## src/rtl/od_line_arbiter_if.sv

```systemverilog
// Bundle of requester-side and pad-side signals for the open-drain line arbiter.
// The arbiter uses the slave modport; requesters and the pad model use the master modport.
interface od_line_arbiter_if #(
    parameter int NREQ = 4
);
    logic [NREQ-1:0]   req;
    logic [NREQ*8-1:0] data;
    logic [NREQ-1:0]   gnt;
    logic              busy;
    logic              done;
    logic              err;
    logic              line_oe;
    logic              line_in;

    modport master (
        output req,
        output data,
        output line_in,
        input  gnt,
        input  busy,
        input  done,
        input  err,
        input  line_oe
    );

    modport slave (
        input  req,
        input  data,
        input  line_in,
        output gnt,
        output busy,
        output done,
        output err,
        output line_oe
    );
endinterface

```

## src/rtl/od_line_arbiter.sv

```systemverilog
// Round-robin arbiter and MSB-first serializer for a shared open-drain line with readback.
// Optional feature macro ODLA_PARITY_EN appends an even-parity bit after bit 0.
module od_line_arbiter #(
    parameter int NREQ    = 4,
    parameter int BIT_CYC = 4,
    parameter int TA_CYC  = 2
) (
    input logic             clk,
    input logic             rst,
    od_line_arbiter_if.slave bus
);

`ifdef ODLA_PARITY_EN
    localparam int NBITS = 9;
`else
    localparam int NBITS = 8;
`endif
    localparam int IDX_W = $clog2(NREQ);
    localparam int CYC_W = $clog2(BIT_CYC);
    localparam int BIT_W = $clog2(NBITS);
    localparam int TA_W  = (TA_CYC > 1) ? $clog2(TA_CYC) : 1;

    typedef enum logic [1:0] {
        IDLE,
        SEND,
        TURN
    } state_t;

    state_t           state;
    logic [IDX_W-1:0] rr_ptr;
    logic [IDX_W-1:0] cur_idx;
    logic [NBITS-1:0] shreg;
    logic [CYC_W-1:0] cyc_cnt;
    logic [BIT_W-1:0] bit_cnt;
    logic [TA_W-1:0]  ta_cnt;
    logic [NREQ-1:0]  gnt_q;
    logic             busy_q;
    logic             line_oe_q;

    logic             pick_valid;
    logic [IDX_W-1:0] pick_idx;
    logic [7:0]       pick_byte;
    logic [NBITS-1:0] load_bits;
    logic             mid_cyc;
    logic             last_cyc;
    logic             last_bit;
    logic             collision;
    logic [IDX_W-1:0] next_ptr;

    // First asserted request at or after the round-robin pointer, wrapping.
    always_comb begin
        int j;
        j          = 0;
        pick_valid = 1'b0;
        pick_idx   = '0;
        for (int k = 0; k < NREQ; k++) begin
            j = int'(rr_ptr) + k;
            if (j >= NREQ) begin
                j = j - NREQ;
            end
            if (!pick_valid && bus.req[j]) begin
                pick_valid = 1'b1;
                pick_idx   = IDX_W'(j);
            end
        end
    end

    assign pick_byte = bus.data[{pick_idx, 3'b000} +: 8];

`ifdef ODLA_PARITY_EN
    assign load_bits = {pick_byte, ^pick_byte};
`else
    assign load_bits = pick_byte;
`endif

    assign mid_cyc  = (cyc_cnt == CYC_W'(BIT_CYC / 2));
    assign last_cyc = (cyc_cnt == CYC_W'(BIT_CYC - 1));
    assign last_bit = (bit_cnt == BIT_W'(NBITS - 1));
    assign next_ptr = (cur_idx == IDX_W'(NREQ - 1)) ? '0 : cur_idx + 1'b1;

    // A released bit that reads back low means another driver owns the line.
    assign collision = (state == SEND) && mid_cyc && shreg[NBITS-1] && !bus.line_in;

    assign bus.err     = collision;
    assign bus.done    = (state == SEND) && last_cyc && last_bit && !collision;
    assign bus.gnt     = gnt_q;
    assign bus.busy    = busy_q;
    assign bus.line_oe = line_oe_q;

    always_ff @(posedge clk) begin
        if (rst) begin
            state     <= IDLE;
            rr_ptr    <= '0;
            cur_idx   <= '0;
            shreg     <= '0;
            cyc_cnt   <= '0;
            bit_cnt   <= '0;
            ta_cnt    <= '0;
            gnt_q     <= '0;
            busy_q    <= 1'b0;
            line_oe_q <= 1'b0;
        end else begin
            case (state)
                IDLE: begin
                    line_oe_q <= 1'b0;
                    if (pick_valid) begin
                        state     <= SEND;
                        cur_idx   <= pick_idx;
                        gnt_q     <= NREQ'(1) << pick_idx;
                        busy_q    <= 1'b1;
                        shreg     <= load_bits;
                        line_oe_q <= ~load_bits[NBITS-1];
                        cyc_cnt   <= '0;
                        bit_cnt   <= '0;
                    end
                end

                SEND: begin
                    if (collision || (last_cyc && last_bit)) begin
                        state     <= TURN;
                        gnt_q     <= '0;
                        line_oe_q <= 1'b0;
                        rr_ptr    <= next_ptr;
                        ta_cnt    <= '0;
                    end else if (last_cyc) begin
                        cyc_cnt   <= '0;
                        bit_cnt   <= bit_cnt + 1'b1;
                        shreg     <= {shreg[NBITS-2:0], 1'b0};
                        line_oe_q <= ~shreg[NBITS-2];
                    end else begin
                        cyc_cnt   <= cyc_cnt + 1'b1;
                    end
                end

                TURN: begin
                    if (ta_cnt == TA_W'(TA_CYC - 1)) begin
                        state  <= IDLE;
                        busy_q <= 1'b0;
                    end else begin
                        ta_cnt <= ta_cnt + 1'b1;
                    end
                end

                default: begin
                    state     <= IDLE;
                    gnt_q     <= '0;
                    busy_q    <= 1'b0;
                    line_oe_q <= 1'b0;
                end
            endcase
        end
    end

endmodule

```

## src/flat_wrapper.sv

```systemverilog
// flat-port wrapper written by rule: the top's interface ports become plain ports
module od_line_arbiter_flat 
#(
    parameter int NREQ    = 4,
    parameter int BIT_CYC = 4,
    parameter int TA_CYC  = 2
)
  (clk, rst, bus_req, bus_data, bus_line_in, bus_gnt, bus_busy, bus_done, bus_err, bus_line_oe);
  od_line_arbiter_if #(.NREQ(NREQ)) bus_i ();
  input logic clk;
  input logic rst;
  input wire logic [$bits(bus_i.req)-1:0] bus_req;
  input wire logic [$bits(bus_i.data)-1:0] bus_data;
  input wire logic [$bits(bus_i.line_in)-1:0] bus_line_in;
  output wire logic [$bits(bus_i.gnt)-1:0] bus_gnt;
  output wire logic [$bits(bus_i.busy)-1:0] bus_busy;
  output wire logic [$bits(bus_i.done)-1:0] bus_done;
  output wire logic [$bits(bus_i.err)-1:0] bus_err;
  output wire logic [$bits(bus_i.line_oe)-1:0] bus_line_oe;
  assign bus_i.req = bus_req;
  assign bus_i.data = bus_data;
  assign bus_i.line_in = bus_line_in;
  assign bus_gnt = bus_i.gnt;
  assign bus_busy = bus_i.busy;
  assign bus_done = bus_i.done;
  assign bus_err = bus_i.err;
  assign bus_line_oe = bus_i.line_oe;
  od_line_arbiter #(.NREQ(NREQ), .BIT_CYC(BIT_CYC), .TA_CYC(TA_CYC)) u_core (.clk(clk), .rst(rst), .bus(bus_i));
endmodule
```

## config.mk

```make
export PLATFORM = asap7
export DESIGN_NAME = od_line_arbiter_flat
export DESIGN_NICKNAME = d
export VERILOG_FILES = /design/src/rtl/od_line_arbiter_if.sv /design/src/rtl/od_line_arbiter.sv /design/src/flat_wrapper.sv
export SDC_FILE = /design/constraint.sdc
export NUM_CORES = 1
export LEC_CHECK = 0
export BUFFER_PORTS_ARGS = -buffer_cell BUFx4_ASAP7_75t_R
export CORE_UTILIZATION = 55
export CORNER = BC
export CTS_BUF_LIST = BUFx4_ASAP7_75t_R BUFx8_ASAP7_75t_R
export CTS_CLUSTER_DIAMETER = 15
export CTS_CLUSTER_SIZE = 8
export DETAILED_ROUTE_END_ITERATION = 16
export MAX_ROUTING_LAYER = M5
export PLACE_DENSITY_LB_ADDON = 0.2
export SETUP_SLACK_MARGIN = 30.0
export SLEW_MARGIN = 20
export SYNTH_ARGS = -nofsm -noshare
export SYNTH_HDL_FRONTEND = slang
export SYNTH_SLANG_ARGS = --single-unit
```

## constraint.sdc

```tcl
# times in ps, capacitances in fF
create_clock -name clk -period 280 [get_ports clk]
set_input_delay 28 -clock clk [delete_from_list [all_inputs] [get_ports clk]]
set_output_delay 28 -clock clk [all_outputs]
set_load 1 [all_outputs]
```

# Word-level counts from Yosys, hierarchy flattened
# Cells that the tools add are included.
classes:
  add_sub_neg: 11
  magnitude_cmp: 8
  eq_ne: 12
  shifts: 2
  muxes: 54
  n_bitwise: 4
  n_reduce_logical: 28
op_table:
  columns: ["operator", "n"]
  rows:
  - ["less-than comparator 32 x 4 -> 1 bit (second input constant)", 4]
  - ["2-to-1 mux 32 bit", 4]
  - ["greater-or-equal comparator 32 x 4 -> 1 bit (second input constant)", 3]
  - ["subtractor 32 x 4 -> 32 bit (second input constant)", 3]
  - ["variable part select 32 x 6 -> 8 bit", 1]
  - ["2-to-1 mux 8 bit", 3]
  - ["2-to-1 mux 2 bit", 11]
  - ["2-to-1 mux 1 bit", 19]
  - ["case mux 8 bit (2 select lines)", 1]
  - ["case mux 4 bit (3 select lines)", 1]
  - ["AND reduction 3 bit", 4]
  - ["logical AND 1 bit", 10]
  - ["2-to-1 mux 3 bit", 3]
  - ["binary-select mux 1 bit (select 2 bit)", 4]
  - ["== test 2 bit (second input constant)", 4]
  - ["2-to-1 mux 4 bit", 2]
  - ["AND reduction 2 bit", 4]
  - ["adder 2 x 2 -> 3 bit (second input constant)", 2]
  - ["!= test 2 x 1 -> 1 bit (second input constant)", 3]
  - ["case mux 1 bit (3 select lines)", 2]
  - ["case mux 2 bit (3 select lines)", 1]
  - ["case mux 3 bit (2 select lines)", 1]
  - ["logical NOT 1 bit", 5]
  - ["adder 2 x 1 -> 2 bit (second input constant)", 2]
  - ["17 further kinds", 22]
totals:
  regBits: 26
  input_bits: 39
  out_inout_bits: 8
  wordCells: 129

# Logic depth before layout (Yosys ltp)
# Gate-level depths: netlist of the first run.
logic_depth:
  depth_word: 19
  depth_mapped: 8
  depth_no_buf: 5

# Worst setup path after synthesis of the first run
# No wires, ideal clock.
synth_path:
  path_type: "reg-to-reg"
  start: "reg u_core.rr_ptr[0]"
  end: "reg u_core.shreg[4]"
  setup_time_ps: 9.1
  arrival_ps: 190.8
  required_ps: 270.9
  setup_slack_ps: 80.1
  path_stages_with_launch: 9
  path_buffers: 3
  synth_period_minus_slack_ps: 199.9
  cell_sequence: "DFFHQNx1 -> BUFx3 -> AND3x1 -> AO221x1 -> BUFx3 -> OR3x2 -> BUFx6f -> AO21x1 -> AO221x2"
synth_via:
  elab_chain_len: 18
  elab_cells_between_ends: 46
  cone_classes: "add/sub: 7; order compare: 4; eq/ne: 1; shift: 1; mux: 26; reduce/logical: 7"
synth_rtl:
  columns: ["element", "line_no", "source"]
  rows:
  - ["start, declared", "od_line_arbiter.sv:30", "logic [IDX_W-1:0] rr_ptr;"]
  - ["start signal, assigned", "od_line_arbiter.sv:123", "rr_ptr <= next_ptr;"]
  - ["parallel branches: the longest is 18 deep, another holds subtractor 32 x 4 -> 32 bit", null, null]
  - ["end signal, assigned", "od_line_arbiter.sv:111", "shreg <= load_bits;"]
  - ["end signal, assigned", "od_line_arbiter.sv:128", "shreg <= {shreg[NBITS-2:0], 1'b0};"]
  - ["end, declared", "od_line_arbiter.sv:32", "logic [NBITS-1:0] shreg;"]
# Parallel ways; which one is timed is not known. The select of a mux whose other input is x is not followed.
# A chain may end at the register's enable or synchronous reset.

# Final worst setup path of the first run
layout_path:
  start: "reg u_core.bit_cnt[0]"
  end: "out bus_done"
layout_via:
  elab_chain_len: 3
layout_rtl:
  columns: ["element", "line_no", "source"]
  rows:
  - ["start, declared", "od_line_arbiter.sv:34", "logic [BIT_W-1:0] bit_cnt;"]
  - ["start signal, assigned", "od_line_arbiter.sv:127", "bit_cnt <= bit_cnt + 1'b1;"]
  - ["== test 3 bit", "od_line_arbiter.sv:78", "assign last_bit = (bit_cnt == BIT_W'(NBITS - 1));"]
  - ["logical AND 1 bit (2 in series)", "od_line_arbiter.sv:85", "assign bus.done = (state == SEND) && last_cyc && last_bit && !collision;"]
  - ["end, declared", "flat_wrapper.sv:17", "output wire logic [$bits(bus_i.done)-1:0] bus_done;"]
# No other way between the ends.

==> results_dict.tcl, run 1 <==
set metrics [dict create \
    status "completed" \
    gp_congestion 0.5665 \
    hold_buffers 0 \
    syn-cell-area_um2 26.81 \
    hold_viol_final 0 \
    vias_per_cell 7.152 \
    routed-wl-m4_um 39 \
    ctsResizeCount 0 \
    drtIter0Drc 58 \
    drive_above_1_share 0.4937 \
    slew_viol_final 0 \
    die_area_um2 80.68 \
    io_buffers 46 \
    finalCritPeriodShare 0.7890 \
    yosysTopAreaCell "DFFHQNx1" \
    layout_common_cells "49 x BUFx4, 31 x OA211x2, 26 x DFFHQNx1, 22 x INVx1, 16 x AO21x1" \
    max_clock_freq_mhz 4527 \
    synth_cells 207 \
    fin_tns_setup_ps 0 \
    grt_max_degree 28 \
    n_fill_cell 241 \
    finClkSkew_ps 2.255 \
    first_pass_iters 4 \
    numClockSinks 26 \
    highest-signal-layer "M5" \
    rsz0062_at_grt "false" \
    wl_per_cell_um 1.775 \
    grt_pass1_vias 1929 \
    tritoncts "built" \
    place_hpwl_um 410.2 \
    crit_chain "OR5x1 -> INVx1 -> AND2x2 -> BUFx4" \
    critPathMaxStageDelay_ps 55 \
    cts.clk_slew.worst_paths_ps 19 \
    netlist_top_cells_area "DFFHQNx1 28%, OA211x2 13%, OA31x2 5.7%" \
    start_util 0.5747 \
    wl_m2_um 212 \
    track_usage 0.1041 \
    yosysTopAreaCellShare 0.2828 \
    min_period_ps 220.9 \
    hp-class "in -> reg" \
    slew_headroom 0.6437 \
    ys_seq_area_frac 0.2828 \
    final_common_cell "BUFx4" \
    drt_wl_total_um 513 \
    dr_wl_m3_um 229 \
    placed_cells 286 \
    cp_max_fo 9 \
    worstPathArrival_ps 193 \
    async_reset_ff_frac 0 \
    power.density_nw_per_um2 9909 \
    vdd_drop_max_mv 3.131 \
    synth_cell_type_count 35 \
    synth-seq-cells 26 \
    cts_max_level 1 \
    cpMaxStageDelayCell "OR5x1" \
    route.antenna.remaining_nets 0 \
    crit_type "reg -> out" \
    core_area_um2 46.66 \
    post-cts-setup-buffers 0 \
    grt-ovfl-total 0 \
    grt_pass1_wl_um 829 \
    area_delta_synth_final_pct 18.43 \
    antenna_cells 0 \
    die_h_um 8.982 \
    crit_path_start_kind "flip-flop" \
    ios 47 \
    crit_required_ps 252 \
    cts_buffers 3 \
    p_leak_nw 18.68 \
    cts_buffer_depth 2 \
    die_x_um 8.982 \
    cts-root-buf "BUFx4" \
    cp-end-kind "primary output" \
    drc 0 \
    clock_latency_ps 40 \
    synth_nets 246 \
    yosys_warnings 1 \
    setup_viol 0 \
    rows 25 \
    seqCellArea_um2 7.582 \
    vias 2067 \
    tightestPinTransition_ps 114.0 \
    drv_cap 0 \
    fin_cells 289 \
    synthFlopType "DFFHQNx1" \
    fin_nets 280 \
    syn_avg_cell_area_um2 0.1295 \
    multi_input_area_um2 16.75 \
]
[cell usage after synthesis, types with 6 or more instances]
library cell and count:
AO21x1 16, AO221x2 7, DFFHQNx1 26, AND3x1 7, AND2x2 11, INVx1 22
AO22x1 6, OA211x2 31, OA31x2 7, BUFx2 10, NAND2x1 12, OAI22x1 6
[through the flow]
stage	hold WS (ps)	instance area, um^2	worst slack [ps]	utilization	total power [mW]
2_1_floorplan	38.67	26.81	80.12	-	0.2301
3_3_place_gp	41.14	31.45	60.91	0.6741	0.2543
3_5_place_dp	41.69	31.45	59.25	0.6741	0.2547
4_1_cts	1.645	31.76	59.89	0.6806	0.3153
5_1_grt	1.334	31.76	54.31	0.6806	0.3230
6_report	2.748	31.76	59.09	0.6806	0.3147
[area by class of cell]
cell class,instances,share of cell area
tap,50,0.04591
timing repair buffer,46,0.1478
multi-input combinational,142,0.5275
sequential,26,0.2388
clock buffer,3,0.009642
inverter,22,0.03030
[routing by layer]
metal	global-route usage	vias up
M7	-	-
M6	-	0
M1	-	842
M3	0.1493	111
M2	0.1829	1087
M5	0.03516	0
M4	0.02256	27
[flip-flops by register name, summed over array words and instances (netlist names)]
name / count
u_core.cur_idx: 2
u_core.state: 2
u_core.bus.gnt: 4
u_core.ta_cnt: 1
u_core.shreg: 8
u_core.bus.line_oe: 1
u_core.cyc_cnt: 2
u_core.bit_cnt: 3
u_core.bus.busy: 1
u_core.rr_ptr: 2
[worst max-delay path, delay by kind of cell, from the launching register on]
family / cells / cell delay [ps]
and+or+nand+nor: 2 / 72
buffers and inverters: 2 / 32
DFF: 1 / 47
[power breakdown]
| part | internal [mW] | leakage [nW] | switching (mW) |
|---|---|---|---|
| Sequential | 0.152 | 4.23 | 0.00777 |
| Combinational | 0.0532 | 14.2 | 0.0369 |
| Clock | 0.0261 | 0.228 | 0.0391 |
| Total | 0.231 | 18.7 | 0.0837 |
[worst paths after layout]
kind / from / end / slack, ps / depth (start not counted)
worst min register to register: u_core.bit_cnt[2]$_SDFFE_PP0P_ / u_core.bit_cnt[2]$_SDFFE_PP0P_ / 42 / 1
worst max register to register: u_core.rr_ptr[1]$_SDFFE_PP0P_ / u_core.shreg[1]$_SDFFE_PP0P_ / 65 / 5
worst min-delay path: rst / u_core.state[1]$_SDFFE_PP0P_ / 3 / 2
worst max-delay path: u_core.bit_cnt[0]$_SDFFE_PP0P_ / bus_done / 59 / 4
[cells by family (layout without fill, tap and decap cells)]
logic type	Yosys count	count (layout)	synth area share
and+or+nand+nor	48	48	0.1669
AOI/OAI and AO/OA	93	93	0.4519
DFF	26	26	0.2828
buffers and inverters	39	71	0.09244
xor gates and xnor gates	1	1	0.005982
No activity file was read; power rests on OpenSTA's default activity.
==> run 2: changes to the inputs <==
- ABC_AREA: not set -> 1
- CORE_UTILIZATION: 55 -> 52
- clock period: 280 -> 192 ps (I/O delays scaled with it)
==> run 2 against run 1 <==
  * Power grew 84%
  * Largest power group is now combinational cells
  * The run now ends with negative setup slack unresolved
  * Cell count up 47%
  * Sequential cell count is the same
==> results_dict.tcl, run 2 <==
set metrics [dict create \
    dp_slack_ps -40.86 \
    layout_common_cells "47 x BUFx4, 38 x NAND2x1, 37 x BUFx3, 35 x INVx1, 34 x AOI21x1" \
    critPathTopFamily "buffers and inverters" \
    core_area_um2 58.38 \
    die_area_um2 95.34 \
    drc 0 \
    antenna_cells 0 \
    grt_pass1_wl_mm 1.072 \
    fin_tns_setup_ps -642.7 \
    synthFlopType "DFFHQNx1" \
    cts_buffer_depth 2 \
    yosys_warnings 1 \
    tritoncts "built" \
    grt_max_degree 14 \
    syn-cell-area_um2 31.35 \
    rows 28 \
    syn_avg_cell_area_um2 0.1148 \
    critPathMaxStageDelay_ps 41 \
    status "finished with violations" \
    drt_wl_total_um 629 \
    violations "negative setup slack" \
    place_area_um2 41.31 \
    stdcell_area_um2 43.75 \
    cp-end-kind "flip-flop" \
    yosysTopAreaCell "DFFHQNx1" \
    crit_type "reg -> reg" \
    cpMaxStageDelayCell "DFFHQNx1" \
    fin_nets 409 \
    ys_seq_area_frac 0.2419 \
    ios 47 \
    area_delta_synth_final_pct 39.58 \
    cts_max_level 1 \
    drive_above_1_share 0.4321 \
    fin_cells 424 \
    wl_m2_um 246 \
    wl_per_cell_um 1.483 \
    n_fill_cell 327 \
    gp_congestion 0.5886 \
    io_buffers 46 \
    rsz0062_at_grt "true" \
    max_clock_freq_mhz 4283 \
    final_common_cell "BUFx4" \
    track_usage 0.1083 \
    hp-class "in -> reg" \
    crit_buf_inv 5 \
    drv_cap 0 \
    setup_viol 21 \
    synth_nets 312 \
    whs_ps 9.331 \
    synth_cell_type_count 28 \
    first_pass_iters 3 \
    crit_required_ps 223 \
    die_x_um 9.764 \
    clock_latency_ps 41 \
    top_register "u_core.shreg" \
    cp_max_fo 7 \
    vdd_drop_max_mv 5.946 \
    vias_per_cell 6.054 \
    tightestPinTransition_ps 45.76 \
    dr_wl_m3_um 323 \
    synth-seq-cells 26 \
    vias 2567 \
    hold_viol_final 0 \
    yosysTopAreaCellShare 0.2419 \
    start_util 0.5370 \
    die_h_um 9.764 \
    min_period_ps 233.5 \
    async_reset_ff_frac 0 \
    finClkSkew_ps 2.710 \
    place_hpwl_um 521.8 \
    synth_cells 273 \
    grt_pass1_vias 2527 \
    netlist_top_cells_area "DFFHQNx1 24%, AOI21x1 13%, NAND2x1 12%" \
    placed_cells 406 \
    power.density_nw_per_um2 13260 \
    synth_common_cells "44 x NAND2x1, 37 x INVx1, 34 x AOI21x1" \
    slew_headroom 0.8570 \
    worstPathArrival_ps 265 \
    final_util 0.7495 \
    drtIter0Drc 12 \
    slew_viol_final 0 \
    routed-wl-m4_um 46 \
    crit_chain "BUFx6f -> BUFx6f -> NAND2x2 -> AOI21x1 -> INVx1 -> NAND2x1 -> OAI21x1 -> OAI21x1 -> BUFx3 -> BUFx6f -> NAND2x1 -> AOI21x1 -> OAI21x1 -> AOI21x1" \
    synth_most_common_cell "NAND2x1" \
    cts-root-buf "BUFx4" \
    route.antenna.remaining_nets 0 \
    finalCritPeriodShare 1.216 \
    power.total_uw 580.3 \
    cts.clk_slew.worst_paths_ps 21 \
    largest_reg_flops 8 \
    grt-ovfl-total 0 \
    numClockSinks 26 \
    p_leak_nw 30.33 \
    crit_path_start_kind "flip-flop" \
    cts_buffers 3 \
    highest-signal-layer "M5" \
    layout_setup_ws_ps -41.50 \
]
## run 2: what timing repair did
action | in CTS | in global routing
resized for setup | 19 | 5
gates cloned | 3 | 0
hold buffers | 1 | 0
pin swaps | 7 | 5
endpoints found under the setup margin | 26 | 28
endpoints found under the hold margin | 10 | 0
setup buffers | 11 | 0
## run 2: path summary, 6_finish.rpt
check	start	to	slack, ps	depth (start not counted)
max	u_core.rr_ptr[0]$_SDFFE_PP0P_	u_core.shreg[1]$_SDFFE_PP0P_	-41	14
min	rst	u_core.shreg[0]$_SDFFE_PP0P_	9	3
max reg2reg	u_core.rr_ptr[0]$_SDFFE_PP0P_	u_core.shreg[1]$_SDFFE_PP0P_	-41	14
min reg2reg	u_core.cur_idx[1]$_SDFFE_PP0P_	u_core.cur_idx[1]$_SDFFE_PP0P_	38	1
## run 2: worst min-delay path: cells and delay by family
kind | cells | cell delay [ps]
buffers and inverters | 2 | 33
AO/OA/AOI/OAI | 1 | 8
## run 2: area by class of cell
class | count | area [um^2] | area share
Tap cell | 56 | 1.633 | 0.03732
Inverter | 40 | 1.910 | 0.04365
Clock buffer | 3 | 0.3062 | 0.006998
Timing Repair Buffer | 99 | 10.31 | 0.2356
Sequential cell | 26 | 7.582 | 0.1733
Timing Repair inverter | 1 | 0.04374 | 0.0009997
Multi-Input combinational cell | 199 | 21.97 | 0.5022
## run 2: routing by layer
metal,GRT usage,vias up
M3,0.1786,123
M5,0.01011,0
M6,-,0
M1,-,1074
M4,0.02868,19
M2,0.1821,1351
M7,-,-
## run 2: kinds of logic after synthesis
family          Yosys count  synth area share
compound gates           87            0.3256
xor+xnor                  3           0.01535
buf+inv                  48           0.08140
flops                    26            0.2419
simple gates            109            0.3358
## run 2: report_power, final
group / switching [mW] / internal, mW
Sequential: 0.00789 / 0.224
Clock: 0.0589 / 0.0380
Combinational: 0.132 / 0.119
Total: 0.199 / 0.381
==> run 3: changes to the inputs <==
- CORE_ASPECT_RATIO: not set -> 0.75
==> run 3 against run 2 <==
  * Final area grew 1.1%
  * First-iteration DRC count grew 92%
  * Clock power grew 9%
  * Register-to-register slack lost 3 ps
  * Clock skew shrank 0.40 ps
  * Power grew 2.4%
  * Worst hold slack lost 0.79 ps
  * Wire length grew 10%
  * The flow still finishes with violations (negative setup slack)
  * Sequential share of layout area shrank 0.19 points
  * Non-clock buffer count grew 6
==> results_dict.tcl, run 3 (synthesis gave the netlist of run 2 again) <==
set metrics [dict create \
    cts.clk_slew.worst_paths_ps 21 \
    crit_type "reg -> reg" \
    cts_max_level 1 \
    vdd_drop_max_mv 4.241 \
    critPathMaxStageDelay_ps 45 \
    fin_nets 416 \
    die_area_um2 95.66 \
    vias 2659 \
    place_hpwl_um 562.3 \
    tritoncts "built" \
    first_pass_iters 4 \
    slew_viol_final 0 \
    min_period_ps 236.8 \
    placed_cells 397 \
    antenna_cells 0 \
    finClkSkew_ps 2.310 \
    drc 0 \
    numClockSinks 26 \
    cts_buffers 3 \
    rows 24 \
    track_usage 0.1189 \
    hold_path_end "u_core.shreg[3]$_SDFFE_PP0P_" \
    r2r-end "u_core.shreg[5]$_SDFFE_PP0P_" \
    cpMaxStageDelayCell "DFFHQNx1" \
    hold-path-cell-count 3 \
    layout_setup_ws_ps -44.83 \
    rrSetupSlack_ps -45 \
    max_clock_freq_mhz 4222 \
    crit_chain "BUFx3 -> XOR2x2 -> OAI21x1 -> NAND2x1 -> OAI21x1 -> OAI21x1 -> BUFx3 -> BUFx6f -> NAND2x1 -> AOI21x1 -> OAI21x1 -> AOI21x1" \
    wl_per_cell_um 1.639 \
    cts_buffer_depth 2 \
    n_fill_cell 283 \
    final_common_cell "BUFx4" \
    core_area_um2 57.74 \
    rsz0062_at_grt "true" \
    vias_per_cell 6.271 \
    multi_input_area_um2 22.16 \
    hold_viol_final 0 \
    hp-start "rst" \
    grt_pass1_vias 2574 \
    start_util 0.5429 \
    setup_viol 22 \
    drive_above_1_share 0.4441 \
    worstPathArrival_ps 268 \
    r2r-start "u_core.rr_ptr[0]$_SDFFE_PP0P_" \
    drv_cap 0 \
    die_x_um 10.97 \
    violations "negative setup slack" \
    cts-root-buf "BUFx4" \
    drtIter0Drc 23 \
    io_buffers 46 \
    top_register "u_core.shreg" \
    hp-class "in -> reg" \
    p_leak_nw 31.10 \
    crit_top_cell "OAI21x1" \
    stdcell_area_um2 44.24 \
    layout_common_cells "47 x BUFx4, 43 x BUFx3, 38 x NAND2x1, 36 x INVx1, 34 x AOI21x1" \
    cp_max_fo 7 \
    cp-end-kind "flip-flop" \
    grt_pass1_wl_mm 1.159 \
    power.density_nw_per_um2 13430 \
    crit_required_ps 224 \
    r2r_cells 12 \
    route.antenna.remaining_nets 0 \
    gp_congestion 0.5917 \
    tightestPinTransition_ps 55.62 \
    seqCellArea_um2 7.582 \
    finalCritPeriodShare 1.233 \
    grt-ovfl-total 0 \
    clock_latency_ps 41 \
    status "finished with violations" \
    die_h_um 8.724 \
    drt_wl_total_um 695 \
    ios 47 \
    area_delta_synth_final_pct 41.12 \
    slew_headroom 0.8262 \
    grt_max_degree 16 \
    largest_reg_flops 8 \
    fin_cells 424 \
    place_area_um2 40.81 \
    crit_path_start_kind "flip-flop" \
]
[run 3: cell types whose count changed in the layout (fill, tap and decap cells not counted), moves of 2 or more]
cell    previous run  this run
BUFx3             37        43
BUFx6f            13        15
INVx3              0         3
BUFx4f             3         1
[run 3: worst max path at each step]
stage,from,slack (ps),end,cells after the start
finish,u_core.rr_ptr[0]$_SDFFE_PP0P_,-45,u_core.shreg[5]$_SDFFE_PP0P_,12
floorplan,u_core.rr_ptr[0]$_SDFFE_PP0P_,-44,u_core.shreg[1]$_SDFFE_PP0P_,11
global placement,u_core.rr_ptr[0]$_SDFFE_PP0P_,-46,u_core.shreg[3]$_SDFFE_PP0P_,13
detailed placement,u_core.rr_ptr[0]$_SDFFE_PP0P_,-52,u_core.shreg[3]$_SDFFE_PP0P_,13
global route,u_core.rr_ptr[0]$_SDFFE_PP0P_,-51,u_core.shreg[4]$_SDFFE_PP0P_,14
CTS,u_core.rr_ptr[0]$_SDFFE_PP0P_,-44,u_core.shreg[3]$_SDFFE_PP0P_,12
[run 3: stage by stage]
step | hold slack, ps | setup WS [ps] | power [mW] | TNS [ps] | utilization
2_1_floorplan | 24.03 | -43.99 | 0.3996 | -738.9 | -
3_3_place_gp | 36.52 | -45.83 | 0.4725 | -755.3 | 0.7068
3_5_place_dp | 36.67 | -51.64 | 0.4751 | -864.5 | 0.7068
4_1_cts | 7.895 | -44.00 | 0.5883 | -699.1 | 0.7505
5_1_grt | 8.260 | -51.03 | 0.6104 | -883.4 | 0.7662
6_report | 8.542 | -44.83 | 0.5942 | -756.3 | 0.7662
[run 3: timing repair]
item / in CTS / in global routing
pin swaps: 14 / 16
resized for setup: 21 / 8
endpoints found under the hold margin: 10 / 0
setup endpoints to repair: 25 / 28
hold buffers: 1 / 0
cloned: 5 / 0
setup buffers: 11 / 6
[run 3: power by group]
group	internal [mW]	switching, mW	total, mW	leakage (nW)
Sequential	0.224	0.00816	0.232	4.23
Combinational	0.121	0.135	0.256	26.6
Clock	0.0407	0.0651	0.106	0.277
[run 3: layer usage]
| layer | GRT usage | vias up | routed length [um] |
|---|---|---|---|
| M7 | - | - | 0 |
| M1 | - | 1088 | - |
| M4 | 0.02698 | 20 | 69 |
| M3 | 0.1720 | 148 | 316 |
| M2 | 0.2237 | 1403 | 293 |
| M6 | - | 0 | 0 |
| M5 | 0.02126 | 0 | 16 |
[run 3: layout make-up]
type / instances / area share
Sequential cell: 26 / 0.1714
Tap cell: 48 / 0.03164
Inverter: 40 / 0.04318
Clock inverter: 1 / 0.001648
Timing Repair inverter: 2 / 0.002307
Multi-Input combinational cell: 199 / 0.5010
Clock buffer: 3 / 0.006922
Timing Repair Buffer: 105 / 0.2419
[run 3: worst max-delay path, delay by kind of cell (launching register included)]
family	cells	cell delay [ps]
DFF	1	45
xor gates and xnor gates	1	33
AOI/OAI and AO/OA	6	67
and+or+nand+nor	2	24
buffers and inverters	3	56
